[config.mk]
export PLATFORM = asap7
export DESIGN_NAME = ahb_burst_arbiter
export DESIGN_NICKNAME = d
export VERILOG_FILES = /design/src/rtl/ahb_arb_pkg.sv /design/src/rtl/ahb_arb_rr_pick.sv /design/src/rtl/ahb_burst_arbiter.sv
export SDC_FILE = /design/constraint.sdc
export NUM_CORES = 1
export LEC_CHECK = 0
export BUFFER_PORTS_ARGS = -buffer_cell BUFx2_ASAP7_75t_R
export CORE_MARGIN = 2
export CORE_UTILIZATION = 30
export CORNER = BC
export CTS_CLUSTER_DIAMETER = 40
export DETAILED_ROUTE_END_ITERATION = 8
export PLACE_DENSITY = 0.53
export SYNTH_ARGS = -nofsm -noshare
export SYNTH_HDL_FRONTEND = slang
export SYNTH_SLANG_ARGS = --single-unit
export TNS_END_PERCENT = 10
[constraint.sdc]
# times in ps, capacitances in fF
create_clock -name HCLK -period 430 [get_ports HCLK]
set_input_delay 43 -clock HCLK [delete_from_list [all_inputs] [get_ports HCLK]]
set_output_delay 43 -clock HCLK [all_outputs]
set_load 1 [all_outputs]
[src/rtl/ahb_arb_pkg.sv]
// Shared AHB-Lite encodings and small helpers for the burst/lock-aware arbiter.
package ahb_arb_pkg;

  localparam logic [1:0] HTRANS_IDLE   = 2'd0;
  localparam logic [1:0] HTRANS_BUSY   = 2'd1;
  localparam logic [1:0] HTRANS_NONSEQ = 2'd2;
  localparam logic [1:0] HTRANS_SEQ    = 2'd3;

  localparam logic [2:0] HBURST_SINGLE = 3'd0;
  localparam logic [2:0] HBURST_INCR   = 3'd1;
  localparam logic [2:0] HBURST_WRAP4  = 3'd2;
  localparam logic [2:0] HBURST_INCR4  = 3'd3;
  localparam logic [2:0] HBURST_WRAP8  = 3'd4;
  localparam logic [2:0] HBURST_INCR8  = 3'd5;
  localparam logic [2:0] HBURST_WRAP16 = 3'd6;
  localparam logic [2:0] HBURST_INCR16 = 3'd7;

  // Beats still to come after the NONSEQ of a defined-length burst.
  function automatic logic [3:0] burst_beats(input logic [2:0] hburst);
    logic [3:0] beats;
    case (hburst)
      HBURST_WRAP4, HBURST_INCR4:   beats = 4'd3;
      HBURST_WRAP8, HBURST_INCR8:   beats = 4'd7;
      HBURST_WRAP16, HBURST_INCR16: beats = 4'd15;
      default:                      beats = 4'd0;
    endcase
    return beats;
  endfunction

  function automatic logic [4:0] onehot2bin(input logic [31:0] onehot);
    logic [4:0] idx;
    idx = 5'd0;
    for (int i = 0; i < 32; i++) begin
      if (onehot[i]) begin
        idx = idx | 5'(i);
      end else begin
        idx = idx;
      end
    end
    return idx;
  endfunction

endpackage

[src/rtl/ahb_arb_rr_pick.sv]
// Round-robin picker: first set candidate bit at or after i_start, wrapping.
module ahb_arb_rr_pick #(
  parameter int REQ_NUM = 4,
  parameter int SW      = 2
) (
  input  logic [REQ_NUM-1:0] i_cand,
  input  logic [SW-1:0]      i_start,
  output logic [REQ_NUM-1:0] o_pick
);

  always_comb begin
    logic          w_found;
    logic [SW-1:0] w_idx;
    o_pick  = '0;
    w_found = 1'b0;
    w_idx   = '0;
    for (int k = 0; k < REQ_NUM; k++) begin
      w_idx = SW'((int'(i_start) + k) % REQ_NUM);
      if (!w_found && i_cand[w_idx]) begin
        o_pick[w_idx] = 1'b1;
        w_found       = 1'b1;
      end else begin
        w_found = w_found;
      end
    end
  end

endmodule

[src/rtl/ahb_burst_arbiter.sv]
// AHB-Lite master arbiter: holds ownership across bursts, INCR runs and locked
// sequences; otherwise priority + round-robin with age promotion.
module ahb_burst_arbiter
  import ahb_arb_pkg::*;
#(
  parameter int REQ_NUM   = 4,
  parameter int PRI_WIDTH = 2,
  parameter int DEF_MST   = 0,
  parameter int AGE_MAX   = 15,
  parameter int SW        = (REQ_NUM > 1) ? $clog2(REQ_NUM) : 1,
  parameter int AW        = $clog2(AGE_MAX + 1)
) (
  input  logic                           HCLK,
  input  logic                           HRESET,
  input  logic [2*REQ_NUM-1:0]           m_htrans,
  input  logic [3*REQ_NUM-1:0]           m_hburst,
  input  logic [REQ_NUM-1:0]             m_hmastlock,
  input  logic [PRI_WIDTH*REQ_NUM-1:0]   pri,
  input  logic                           hready,
  output logic [REQ_NUM-1:0]             gnt,
  output logic [REQ_NUM-1:0]             last_gnt,
  output logic [SW-1:0]                  sel_a,
  output logic [SW-1:0]                  sel_d,
  output logic                           hold
);

  localparam logic [REQ_NUM-1:0] DEF_OH    = REQ_NUM'(1) << DEF_MST;
  localparam logic [SW-1:0]      DEF_IDX   = SW'(DEF_MST);
  localparam logic [AW-1:0]      AGE_MAX_V = AW'(AGE_MAX);

  logic [REQ_NUM-1:0]   r_gnt;
  logic [REQ_NUM-1:0]   r_last_gnt;
  logic [SW-1:0]        r_sel_a;
  logic [SW-1:0]        r_sel_d;
  logic [3:0]           r_beats_left;
  logic [AW-1:0]        r_age [REQ_NUM];

  logic [1:0]           w_trans [REQ_NUM];
  logic [2:0]           w_burst [REQ_NUM];
  logic [PRI_WIDTH-1:0] w_pri   [REQ_NUM];
  logic [REQ_NUM-1:0]   w_req;
  logic [1:0]           w_o_trans;
  logic [3:0]           w_beats_next;
  logic                 w_hold;
  logic [REQ_NUM-1:0]   w_aged;
  logic [REQ_NUM-1:0]   w_top;
  logic [PRI_WIDTH-1:0] w_maxpri;
  logic [REQ_NUM-1:0]   w_cand;
  logic [SW-1:0]        w_start;
  logic [REQ_NUM-1:0]   w_pick;
  logic [REQ_NUM-1:0]   w_next_gnt;

  always_comb begin
    for (int i = 0; i < REQ_NUM; i++) begin
      w_trans[i] = m_htrans[2*i +: 2];
      w_burst[i] = m_hburst[3*i +: 3];
      w_pri[i]   = pri[PRI_WIDTH*i +: PRI_WIDTH];
      w_req[i]   = (m_htrans[2*i +: 2] != HTRANS_IDLE);
    end
  end

  // Burst beat tracking and ownership hold for the current address-phase owner.
  always_comb begin
    w_o_trans = w_trans[r_sel_a];
    case (w_o_trans)
      HTRANS_NONSEQ: w_beats_next = burst_beats(w_burst[r_sel_a]);
      HTRANS_SEQ:    w_beats_next = (r_beats_left != 4'd0) ? (r_beats_left - 4'd1) : 4'd0;
      HTRANS_BUSY:   w_beats_next = r_beats_left;
      default:       w_beats_next = 4'd0;
    endcase
    // SEQ/BUSY outside a counted burst means an undefined-length INCR is still running.
    w_hold = (w_beats_next != 4'd0)
           | (((w_o_trans == HTRANS_SEQ) || (w_o_trans == HTRANS_BUSY)) && (r_beats_left == 4'd0))
           | (m_hmastlock[r_sel_a] & w_req[r_sel_a]);
  end

  always_comb begin
    w_maxpri = '0;
    for (int i = 0; i < REQ_NUM; i++) begin
      if (w_req[i] && (w_pri[i] > w_maxpri)) begin
        w_maxpri = w_pri[i];
      end else begin
        w_maxpri = w_maxpri;
      end
    end
    for (int i = 0; i < REQ_NUM; i++) begin
      w_aged[i] = w_req[i] && (r_age[i] == AGE_MAX_V);
      w_top[i]  = w_req[i] && (w_pri[i] == w_maxpri);
    end
    w_cand  = (|w_aged) ? w_aged : w_top;
    w_start = (r_sel_a == SW'(REQ_NUM - 1)) ? '0 : (r_sel_a + SW'(1));
  end

  ahb_arb_rr_pick #(
    .REQ_NUM (REQ_NUM),
    .SW      (SW)
  ) u_rr_pick (
    .i_cand  (w_cand),
    .i_start (w_start),
    .o_pick  (w_pick)
  );

  always_comb begin
    if (w_hold || (w_req == '0)) begin
      w_next_gnt = r_gnt;
    end else begin
      w_next_gnt = w_pick;
    end
  end

  // Grant pipeline, beat counter and ages advance only on accepted transfers.
  always_ff @(posedge HCLK or posedge HRESET) begin
    if (HRESET) begin
      r_gnt        <= DEF_OH;
      r_last_gnt   <= DEF_OH;
      r_sel_a      <= DEF_IDX;
      r_sel_d      <= DEF_IDX;
      r_beats_left <= 4'd0;
      for (int i = 0; i < REQ_NUM; i++) begin
        r_age[i] <= '0;
      end
    end else if (hready) begin
      r_last_gnt   <= r_gnt;
      r_sel_d      <= r_sel_a;
      r_gnt        <= w_next_gnt;
      r_sel_a      <= SW'(onehot2bin(32'(w_next_gnt)));
      r_beats_left <= w_beats_next;
      for (int i = 0; i < REQ_NUM; i++) begin
        if (w_req[i] && !w_next_gnt[i]) begin
          r_age[i] <= (r_age[i] == AGE_MAX_V) ? r_age[i] : (r_age[i] + AW'(1));
        end else begin
          r_age[i] <= '0;
        end
      end
    end
  end

  assign gnt      = r_gnt;
  assign last_gnt = r_last_gnt;
  assign sel_a    = r_sel_a;
  assign sel_d    = r_sel_d;
  assign hold     = w_hold;

endmodule
==> results.md, run 1 <==
* Status: finished clean
* Fin util at 0.3604
* Main combinational cell family by area after synthesis: compound AO/OA/AOI/OAI gates
* Setup TNS at 0 ps
* Hold_sp: m_htrans[6]
* Simple-Gate Fraction of Synth Area at 0.2884
* Die width at 15.55 µm
* Core Region at 129.8 µm²
* CTS Buffer Depth at 2
* Layout area overhead at 16.86%
* Number of global-route vias before repair at 2981
* Initial Util at 0.3084
* Tot GR Track Use at 0.04612
* RSZ-0062 raised after global routing: no
* Port Buffers at 43
* Max-slew headroom at 0.3402
* Synth area leader: DFFASRHQNx1
* Synthesized area at 40.04 µm²
* Min cycle time layout at 365.9 ps
* Placer Congestion at 0.5446
* Final hold violation count at 0
* Power Dens Cells at 16870 nW/µm²
* Clock root cell: BUFx4
* Final Setup Violations at 0
* DR DRC count at 0
* H-tree levels at 2
* First-pass GRT wire length at 1494 µm
* Post-synth top area share at 0.3030
* Internal at 436.0 µW
* Post-DP HPWL at 729.6 µm
* Peak VDD IR at 2988 µV
* Library cells used by synthesis at 35
* Die H at 15.55 µm
* Total Nets Final at 422
* Mean post-synth cell area at 0.1259 µm²
* XOR/XNOR share of the synthesized area at 0.004006
* WP data required at 456 ps
* #FFs+latches synth at 32
* Crit end category: flip-flop
* Total congestion overflow at 0
* RR Endpoint: r_age[1]
* Antenna Nets Post-Route at 0
* WL final at 925 µm
* Synthesized instance count at 318
* Net Switching at 353.2 µW
* Fmax at 2733 MHz
* Reg2Reg Setup Slack at 64 ps
* Clk Latency, worst-skew pair at 41 ps
* Sw Share at 0.4475
* Post-layout worst setup margin at 64.09 ps
* Clock Sinks at 32
* Drt first-iter violations at 111
* Quantity of gates resized following cts at 0
* WL M3 at 430 µm
* Die area at 241.9 µm²
* Total number of vias at 3201
* Sequential power share at 0.293
* Commonest non-fill, non-tap cell in the layout: BUFx2
* M2 WL at 399 µm
* Pins Over Slew Limit at 0
* Crit path from: sel_a[0]
* Leak at 0.02255 µW
* CTS tree: built
* Fin crit share at 0.8510
* Comb pwr share at 0.601
* Sequential share of the synthesized area at 0.3030
* Hold path depth at 4
* Top layer reached by signal wires: M5
* Clock Power Share at 0.107
* Hold buffers post-CTS at 0
* Number of diodes at 0
* Post-synthesis adder-cell area fraction at 0
* Maxcap violations at 0
* Largest net degree at the start of global routing at 46
* Most frequent cells in the layout: BUFx2, INVx1, DFFASRHQNx1, TIEHIx1, NAND2x1
* Synth top area cells: DFFASRHQNx1, NAND2x1, OA21x2
* Worst-Margin Slew at 211.1 ps
* Area fraction in compound gates after synthesis at 0.3256
* CTS Buf Count at 5
* Design Area, Final at 46.79 µm²
* Dpl ws at 66.52 ps
* CP Max Fanout at 15
* Total iterations of the first detailed-routing run at 2
* Vias/cell at 6.782
* WL M4 at 57 µm
* CP arrival at 392 ps
* Critical path class: reg -> reg
* # rows at 42
* Hold/Removal Path Class: in -> reg
* Placed cell areas at 45.94 µm²
* Final clock skew at 2.276 ps
* Share of cells above drive strength 1 at 0.3299
* IO Pins at 48
* Startpoint types: flip-flop
* Hold EP: r_age[0]
* Reg-to-Reg Start: sel_a[0]
* Worst-path clk slew at 16 ps
* Syn. warnings at 1
* WL/cell at 1.960 µm
* Reg2Reg Depth at 11
* Post-CTS Setup Inserts at 0
==> power groups by stage <==
stage	Combinational, µW	Sequential (µW)	Clock, µW
final	474	231	84.2
after CTS	477	232	85.4
after floorplan	422	222	0
after global routing	499	236	89.0
after global placement	474	234	0
after detailed placement	476	234	0
==> critical path, cell delays in order (launching register included) <==
cell,delay (ps)
DFFASRHQNx1,56
BUFx3,30
NAND2x1,8
OA211x2,29
OA211x2,26
AO33x2,31
OR5x1,38
OR3x1,41
OR3x1,29
OA31x2,23
OA21x2,24
AOI211x1,12
==> metrics by stage <==
stage          hold slack, ps  total power, µW  cells
6_report                36.31            789.2    472
5_1_grt                 36.82            824.5    472
3_3_place_gp            45.91            707.6    464
4_1_cts                 34.50            794.1    472
2_1_floorplan           43.54            644.4    349
3_5_place_dp            45.58            709.7    464
==> per-layer routing <==
| metal | track usage | up-vias |
|---|---|---|
| M5 | 0.01216 | 0 |
| M3 | 0.08965 | 129 |
| M2 | 0.1058 | 1786 |
| M1 | - | 1256 |
| M7 | 0 | - |
| M6 | 0 | 0 |
| M4 | 0.01645 | 30 |
==> flip-flops by register name (all words and copies together) (netlist names) <==
| register | count |
|---|---|
| gnt | 4 |
| sel_a | 2 |
| last_gnt | 4 |
| sel_d | 2 |
| r_beats_left | 4 |
| r_age | 16 |
==> logic make-up (layout without fill, tap and decap cells) <==
| group | after synthesis | count (layout) |
|---|---|---|
| other | 1 | 32 |
| flip-flops | 32 | 32 |
| XOR/XNOR | 1 | 1 |
| buffers and inverters | 55 | 94 |
| AND/OR/NAND/NOR | 123 | 123 |
| AO/OA/AOI/OAI | 106 | 106 |
==> synthesized netlist by cell type <==
master       count
AND4x1          12
OA21x2          25
NAND2x1         31
OR3x1           16
AO33x2           2
AO221x1          2
AOI211x1         8
TIEHIx1          1
AOI221x1         2
AND2x2          11
AO22x1           1
AOI21x1          8
AOI22x1          1
OA22x2           1
XOR2x2           1
NAND3x1          1
OR2x2            6
OR5x1            6
OAI21x1         10
INVx3            1
BUFx2           13
OAI22x1          2
AO31x2           1
DFFASRHQNx1     32
NOR3x1           2
AND3x1           7
AO21x1          18
AO211x2          3
BUFx6f           3
NOR2x1          20
INVx1           38
OR4x1            7
AND5x1           4
OA31x2           2
OA211x2         20
==> area by class of cell <==
type	count	area (µm²)
Clock inverter	1	0.08748
Fill cell	686	83.03
Inverter	39	1.735
Sequential cell	32	12.13
Multi-Input combinational cell	230	24.74
Timing Repair Buffer	47	3.485
Tie cell	32	1.400
Tap cell	84	2.449
Clock buffer	7	0.7582
==> worst max-delay path by stage <==
stage	to	slack, ps	cells past startpoint
floorplan	r_age[2]	106	11
global placement	r_age[1]	67	10
detailed placement	r_age[1]	67	10
CTS	r_age[1]	64	10
global route	r_age[2]	53	10
finish	r_age[1]	64	11
Power figures use the tool's default switching activity.
==> inputs of run 2 (changes only) <==
Settings changed: CELL_PAD_IN_SITES_DETAIL_PLACEMENT set to 1, CELL_PAD_IN_SITES_GLOBAL_PLACEMENT set to 1, PLACE_DENSITY 0.53 to 0.63.
==> run 2 against run 1 <==
Compared with the run above:
- sequential power barely moved
- count of clock-buffer cells in the layout is the same
- die area did not move
- fmax decreased by 0.65%
- clock power shrank 0.5%
- critical path type unchanged
- clock skew rose by 0.33 ps
- cell count down 0.21%
- largest cell class unchanged
- core utilization down 0.067 points
==> results.md, run 2 (synthesis results as in run 1) <==
* Reg2Reg Depth at 11 (unchanged)
* Drt first-iter violations at 71 (was 111)
* First-pass GRT wire length at 1549 µm (was 1494 µm)
* Total congestion overflow at 0 (unchanged)
* Core Region at 129.8 µm² (unchanged)
* Dpl ws at 63.64 ps (was 66.52 ps)
* M2 WL at 404 µm (was 399 µm)
* RSZ-0062 raised after global routing: no (unchanged)
* CP max stage delay at 47 ps (was 56 ps)
* Fmax at 2715 MHz (was 2733 MHz)
* Power Dens Cells at 16880 nW/µm² (was 16870 nW/µm²)
* CTS Buffer Depth at 2 (unchanged)
* DR DRC count at 0 (unchanged)
* Area of the multi-input gates at 24.74 µm² (unchanged)
* Worst-Margin Slew at 209.9 ps (was 211.1 ps)
* Final hold violation count at 0 (unchanged)
* Post-CTS Setup Inserts at 0 (unchanged)
* Layout area overhead at 16.64% (was 16.86%)
* IO Pins at 48 (unchanged)
* Vias/cell at 6.917 (was 6.782)
* Total number of vias at 3258 (was 3201)
* Largest net degree at the start of global routing at 46 (unchanged)
* Maxcap violations at 0 (unchanged)
* Clock Power Share at 0.106 (was 0.107)
* Slowest CP cell: DFFASRHQNx1 (unchanged)
* Antenna Nets Post-Route at 0 (unchanged)
* Cell mode on critical path: OR3x1
* CP arrival at 396 ps (was 392 ps)
* Final clock skew at 2.602 ps (was 2.276 ps)
* Worst Setup EP: r_age[1] (unchanged)
* Buf/Inv on CP at 1 (unchanged)
* Post-layout worst setup margin at 61.68 ps (was 64.09 ps)
* Crit. path cell count at 11 (unchanged)
* Tot GR Track Use at 0.04857 (was 0.04612)
* Crit path from: sel_a[0] (unchanged)
* Total Nets Final at 421 (was 422)
* Kind of cell adding the most delay to the critical path: compound AO/OA/AOI/OAI gates (unchanged)
* Design Power at 788.1 µW (was 789.2 µW)
* Worst-path clk slew at 16 ps (about the same)
* Peak VDD IR at 2840 µV (was 2988 µV)
* RR Endpoint: r_age[1] (unchanged)
* Total iterations of the first detailed-routing run at 3 (was 2)
* Max reg flops at 16 (unchanged)
* Number of diodes at 0 (unchanged)
* Most frequent cells in the layout: BUFx2, INVx1, DFFASRHQNx1, TIEHIx1, NAND2x1 (unchanged)
* Critical path class: reg -> reg (unchanged)
* WL M4 at 70 µm (was 57 µm)
* WL final at 982 µm (was 925 µm)
* CTS tree: built (unchanged)
* Top layer reached by signal wires: M5 (unchanged)
* WL M3 at 468 µm (was 430 µm)
* Placer Congestion at 0.5468 (was 0.5446)
* Clk Latency, worst-skew pair at 41 ps (about the same)
* Final Setup Violations at 0 (unchanged)
* Setup TNS at 0 ps (unchanged)
* Crit end category: flip-flop (unchanged)
* CP Max Fanout at 18 (was 15)
* CTS Buf Count at 5 (unchanged)
* Fillers at 805 (was 686)
* Net Switching at 354.0 µW (was 353.2 µW)
* Pins Over Slew Limit at 0 (unchanged)
* Register area at 12.13 µm² (unchanged)
* Leak at 0.02246 µW (was 0.02255 µW)
* Hold slack final at 35.58 ps (was 36.31 ps)
* Sequential power share at 0.291 (was 0.293)
* Number of global-route vias before repair at 3004 (was 2981)
* Hold buffers post-CTS at 0 (unchanged)
* Commonest non-fill, non-tap cell in the layout: BUFx2 (unchanged)
* Max-slew headroom at 0.3442 (was 0.3402)
* Comb pwr share at 0.602 (was 0.601)
* # rows at 42 (unchanged)
* Clock Sinks at 32 (unchanged)
* Quantity of gates resized following cts at 0 (unchanged)
* Reg with most FFs: r_age (unchanged)
* Internal at 434.1 µW (was 436.0 µW)
* Post-DP HPWL at 774.1 µm (was 729.6 µm)
* Initial Util at 0.3084 (unchanged)
* Fin crit share at 0.8566 (was 0.8510)
* Die area at 241.9 µm² (unchanged)
* Clock root cell: BUFx4 (unchanged)
* Reg2Reg Setup Slack at 62 ps (was 64 ps)
* Die width at 15.55 µm (unchanged)
* Share of cells above drive strength 1 at 0.3282 (was 0.3299)
* Reg-to-Reg Start: sel_a[0] (unchanged)
* Status: finished clean (unchanged)
* CP cell instances: BUFx3 -> AND2x2 -> AO211x2 -> OA211x2 -> AO33x2 -> OR5x1 -> OR3x1 -> OR3x1 -> OA31x2 -> OA21x2 -> AOI211x1 (was BUFx3 -> NAND2x1 -> OA211x2 -> OA211x2 -> AO33x2 -> OR5x1 -> OR3x1 -> OR3x1 -> OA31x2 -> OA21x2 -> AOI211x1)
* Port Buffers at 43 (unchanged)
* Die H at 15.55 µm (unchanged)
* H-tree levels at 2 (unchanged)
* WL/cell at 2.085 µm (was 1.960 µm)
* Min cycle time layout at 368.3 ps (was 365.9 ps)
* WP data required at 458 ps (was 456 ps)
* Sw Share at 0.4491 (was 0.4475)
* Hold/Removal Path Class: in -> reg (unchanged)
* Startpoint types: flip-flop (unchanged)
## run 2: cell count changes in the layout (fill, tap and decap cells not counted)
cell   change
BUFx3      -1
## run 2: final cells by class
class | count | share of cell area
multi-input combinational | 230 | 0.5298
sequential | 32 | 0.2598
timing repair buffer | 46 | 0.07274
tap | 84 | 0.05245
inverter | 39 | 0.03715
tie | 32 | 0.02997
clock buffer | 7 | 0.01623
clock inverter | 1 | 0.001873
## run 2: metrics by stage
step                      utilization  cells  area [µm²]
after global routing           0.3597    471       46.70
after global placement         0.3532    463       45.85
after detailed placement       0.3532    463       45.85
after CTS                      0.3597    471       46.70
after floorplan                     -    349       41.39
final                          0.3597    471       46.70
## run 2: power groups by stage
stage | logic [µW] | registers, µW | clock network (µW)
6_report | 475 | 230 | 83.8
3_5_place_dp | 478 | 233 | 0
5_1_grt | 502 | 235 | 88.8
3_3_place_gp | 475 | 232 | 0
4_1_cts | 479 | 230 | 85.8
2_1_floorplan | 422 | 222 | 0
## run 2: layer usage
layer,track usage,vias up
M6,0,0
M1,-,1254
M2,0.1119,1838
M4,0.01677,34
M3,0.09459,132
M5,0.01266,0
M7,0,-
## run 2: worst register-to-register path: cells and delay by family (launching register included)
kind / cells / stage delay, ps
AO/OA/AOI/OAI: 6 / 144
AND/OR/NAND/NOR: 4 / 136
flip-flops: 1 / 47
buffers and inverters: 1 / 28
## run 2: how the worst min path moves through the flow
stage | from | slack, ps | to | cells past startpoint
finish | m_htrans[6] | 36 | r_age[0] | 4
global route | m_htrans[6] | 36 | r_age[0] | 4
CTS | m_htrans[6] | 34 | r_age[0] | 4
detailed placement | r_age[8] | 46 | r_age[8] | 1
global placement | r_age[8] | 46 | r_age[8] | 1
floorplan | r_age[12] | 44 | r_age[12] | 1
==> inputs of run 3 (changes only) <==
Clock period 430 ps to 370 ps, I/O delays scaled along.
==> run 3 against run 2 <==
Compared with the run above:
- core utilization increased by 0.48 points
- worst hold slack got worse by 5.0 ps
- first-iteration DRC count decreased by 23%
- critical path depth increased by 1
- clock power rose by 23%
- count of clock-buffer cells in the layout unchanged
- cell area is 1.3% higher
- clock skew down 0.29 ps
- sequential share of layout area fell by 0.34 points
- sequential power increased by 17%
- critical path type unchanged
- largest cell class unchanged
==> results.md, run 3 (synthesis results as in run 1) <==
* Status: finished clean (unchanged)
* Placer Congestion at 0.5494 (was 0.5468)
* Tot GR Track Use at 0.04843 (was 0.04857)
* Die width at 15.55 µm (unchanged)
* CTS Buffer Depth at 2 (unchanged)
* Reg2Reg Depth at 12 (was 11)
* Post-DP HPWL at 793.4 µm (was 774.1 µm)
* Final Setup Violations at 0 (unchanged)
* Critical path class: reg -> reg (unchanged)
* Worst Setup EP: r_age[10] (was r_age[1])
* Total iterations of the first detailed-routing run at 4 (was 3)
* Total number of vias at 3232 (was 3258)
* Dpl ws at 23.68 ps (was 63.64 ps)
* Setup TNS at 0 ps (unchanged)
* Worst-path clk slew at 16 ps (about the same)
* Max-slew headroom at 0.3407 (was 0.3442)
* Hold slack final at 30.54 ps (was 35.58 ps)
* First-pass GRT wire length at 1557 µm (was 1549 µm)
* Layout area overhead at 18.21% (was 16.64%)
* Crit path from: sel_a[0] (unchanged)
* WL/cell at 2.069 µm (was 2.085 µm)
* Maxcap violations at 0 (unchanged)
* Total Nets Final at 427 (was 421)
* Number of global-route vias before repair at 3057 (was 3004)
* Port Buffers at 43 (unchanged)
* Total congestion overflow at 0 (unchanged)
* Hold/Removal Path Class: in -> reg (unchanged)
* Core Region at 129.8 µm² (unchanged)
* WP data required at 402 ps (was 458 ps)
* Quantity of gates resized following cts at 0 (unchanged)
* CTS Buf Count at 5 (unchanged)
* Clock Sinks at 32 (unchanged)
* Min cycle time layout at 349.7 ps (was 368.3 ps)
* CTS tree: built (unchanged)
* Clk Latency, worst-skew pair at 41 ps (about the same)
* Crit end category: flip-flop (unchanged)
* Hold buffers post-CTS at 0 (unchanged)
* Largest net degree at the start of global routing at 45 (was 46)
* Post-CTS Setup Inserts at 0 (unchanged)
* Final clock skew at 2.307 ps (was 2.602 ps)
* CP arrival at 382 ps (was 396 ps)
* DR DRC count at 0 (unchanged)
* Die H at 15.55 µm (unchanged)
* Fmax at 2860 MHz (was 2715 MHz)
* Design Power at 938.0 µW (was 788.1 µW)
* RSZ-0062 raised after global routing: no (unchanged)
* Hold path depth at 4 (unchanged)
* Reg with most FFs: r_age (unchanged)
* Worst-Margin Slew at 211.0 ps (was 209.9 ps)
* Reg-to-Reg Start: sel_a[0] (unchanged)
* CP cell instances: BUFx6f -> NAND2x1 -> OA211x2 -> OA211x2 -> AO33x2 -> OR5x1 -> OR3x1 -> BUFx3 -> NAND2x1 -> OA31x2 -> OR2x2 -> AOI221x1 (was BUFx3 -> AND2x2 -> AO211x2 -> OA211x2 -> AO33x2 -> OR5x1 -> OR3x1 -> OR3x1 -> OA31x2 -> OA21x2 -> AOI211x1)
* Crit. path cell count at 12 (was 11)
* CP Max Fanout at 14 (was 18)
* Power Dens Cells at 19820 nW/µm² (was 16880 nW/µm²)
* Commonest non-fill, non-tap cell in the layout: BUFx2 (unchanged)
* IO Pins at 48 (unchanged)
* RR Endpoint: r_age[10] (was r_age[1])
* Clock root cell: BUFx4 (unchanged)
* Kind of cell adding the most delay to the critical path: compound AO/OA/AOI/OAI gates (unchanged)
* Most frequent cells in the layout: BUFx2, INVx1, DFFASRHQNx1, TIEHIx1, NAND2x1 (unchanged)
* Slowest CP cell: DFFASRHQNx1 (unchanged)
* Die area at 241.9 µm² (unchanged)
* Share of cells above drive strength 1 at 0.3384 (was 0.3282)
* WL final at 987 µm (was 982 µm)
* Number of diodes at 0 (unchanged)
* # rows at 42 (unchanged)
* Post-layout worst setup margin at 20.33 ps (was 61.68 ps)
* Pins Over Slew Limit at 0 (unchanged)
* H-tree levels at 2 (unchanged)
* Reg2Reg Setup Slack at 20 ps (was 62 ps)
* Hold_sp: m_htrans[6] (unchanged)
* Final hold violation count at 0 (unchanged)
* Startpoint types: flip-flop (unchanged)
* Initial Util at 0.3084 (unchanged)
* Peak VDD IR at 4020 µV (was 2840 µV)
* Antenna Nets Post-Route at 0 (unchanged)
* Leak at 0.02314 µW (was 0.02246 µW)
* Fin crit share at 0.9451 (was 0.8566)
* CP max stage delay at 56 ps (was 47 ps)
* Vias/cell at 6.776 (was 6.917)
* Drt first-iter violations at 55 (was 71)
* Max reg flops at 16 (unchanged)
* Buf/Inv on CP at 2 (was 1)
[run 3: cell count changes in the layout (fill, tap and decap cells not counted), sizes merged]
cell / delta
BUF: +6
[run 3: cell type report]
cell class	count	area, µm²
fillers	824	82.49
multi-input cells	230	24.74
flip-flops and latches	32	12.13
repair buffers	52	3.980
well taps	84	2.449
inverters	39	1.735
tie cells	32	1.400
clock buffers	7	0.8165
clock inverters	1	0.07290
[run 3: metal layers]
metal,wire length [µm],track usage
M7,0,0
M6,0,0
M5,42,0.01249
M4,74,0.01564
M3,470,0.09520
M2,400,0.1117
[run 3: worst min-delay path, delay by kind of cell]
family / cells / cell delay [ps]
AND/OR/NAND/NOR: 2 / 27
buffers and inverters: 1 / 14
AO/OA/AOI/OAI: 1 / 5
[run 3: report_power, final]
| group | internal [µW] | leakage (µW) | switching [µW] |
|---|---|---|---|
| clock | 55.3 | 0.000701 | 47.9 |
| combinational | 274 | 0.0188 | 292 |
| sequential | 195 | 0.00360 | 73.9 |
| total | 524 | 0.0231 | 414 |
[run 3: worst min path at each step]
| stage | to |
|---|---|
| 6_report | r_age[0] |
| 5_1_grt | r_age[0] |
| 2_1_floorplan | r_age[12] |
| 3_3_place_gp | r_age[8] |
| 3_5_place_dp | r_age[8] |
| 4_1_cts | r_age[0] |
[run 3: through the flow]
step                cells  utilization  instance area [µm²]
floorplan             349            -                41.39
global placement      469       0.3577                46.44
detailed placement    469       0.3577                46.44
CTS                   477       0.3646                47.33
global route          477       0.3646                47.33
finish                477       0.3646                47.33
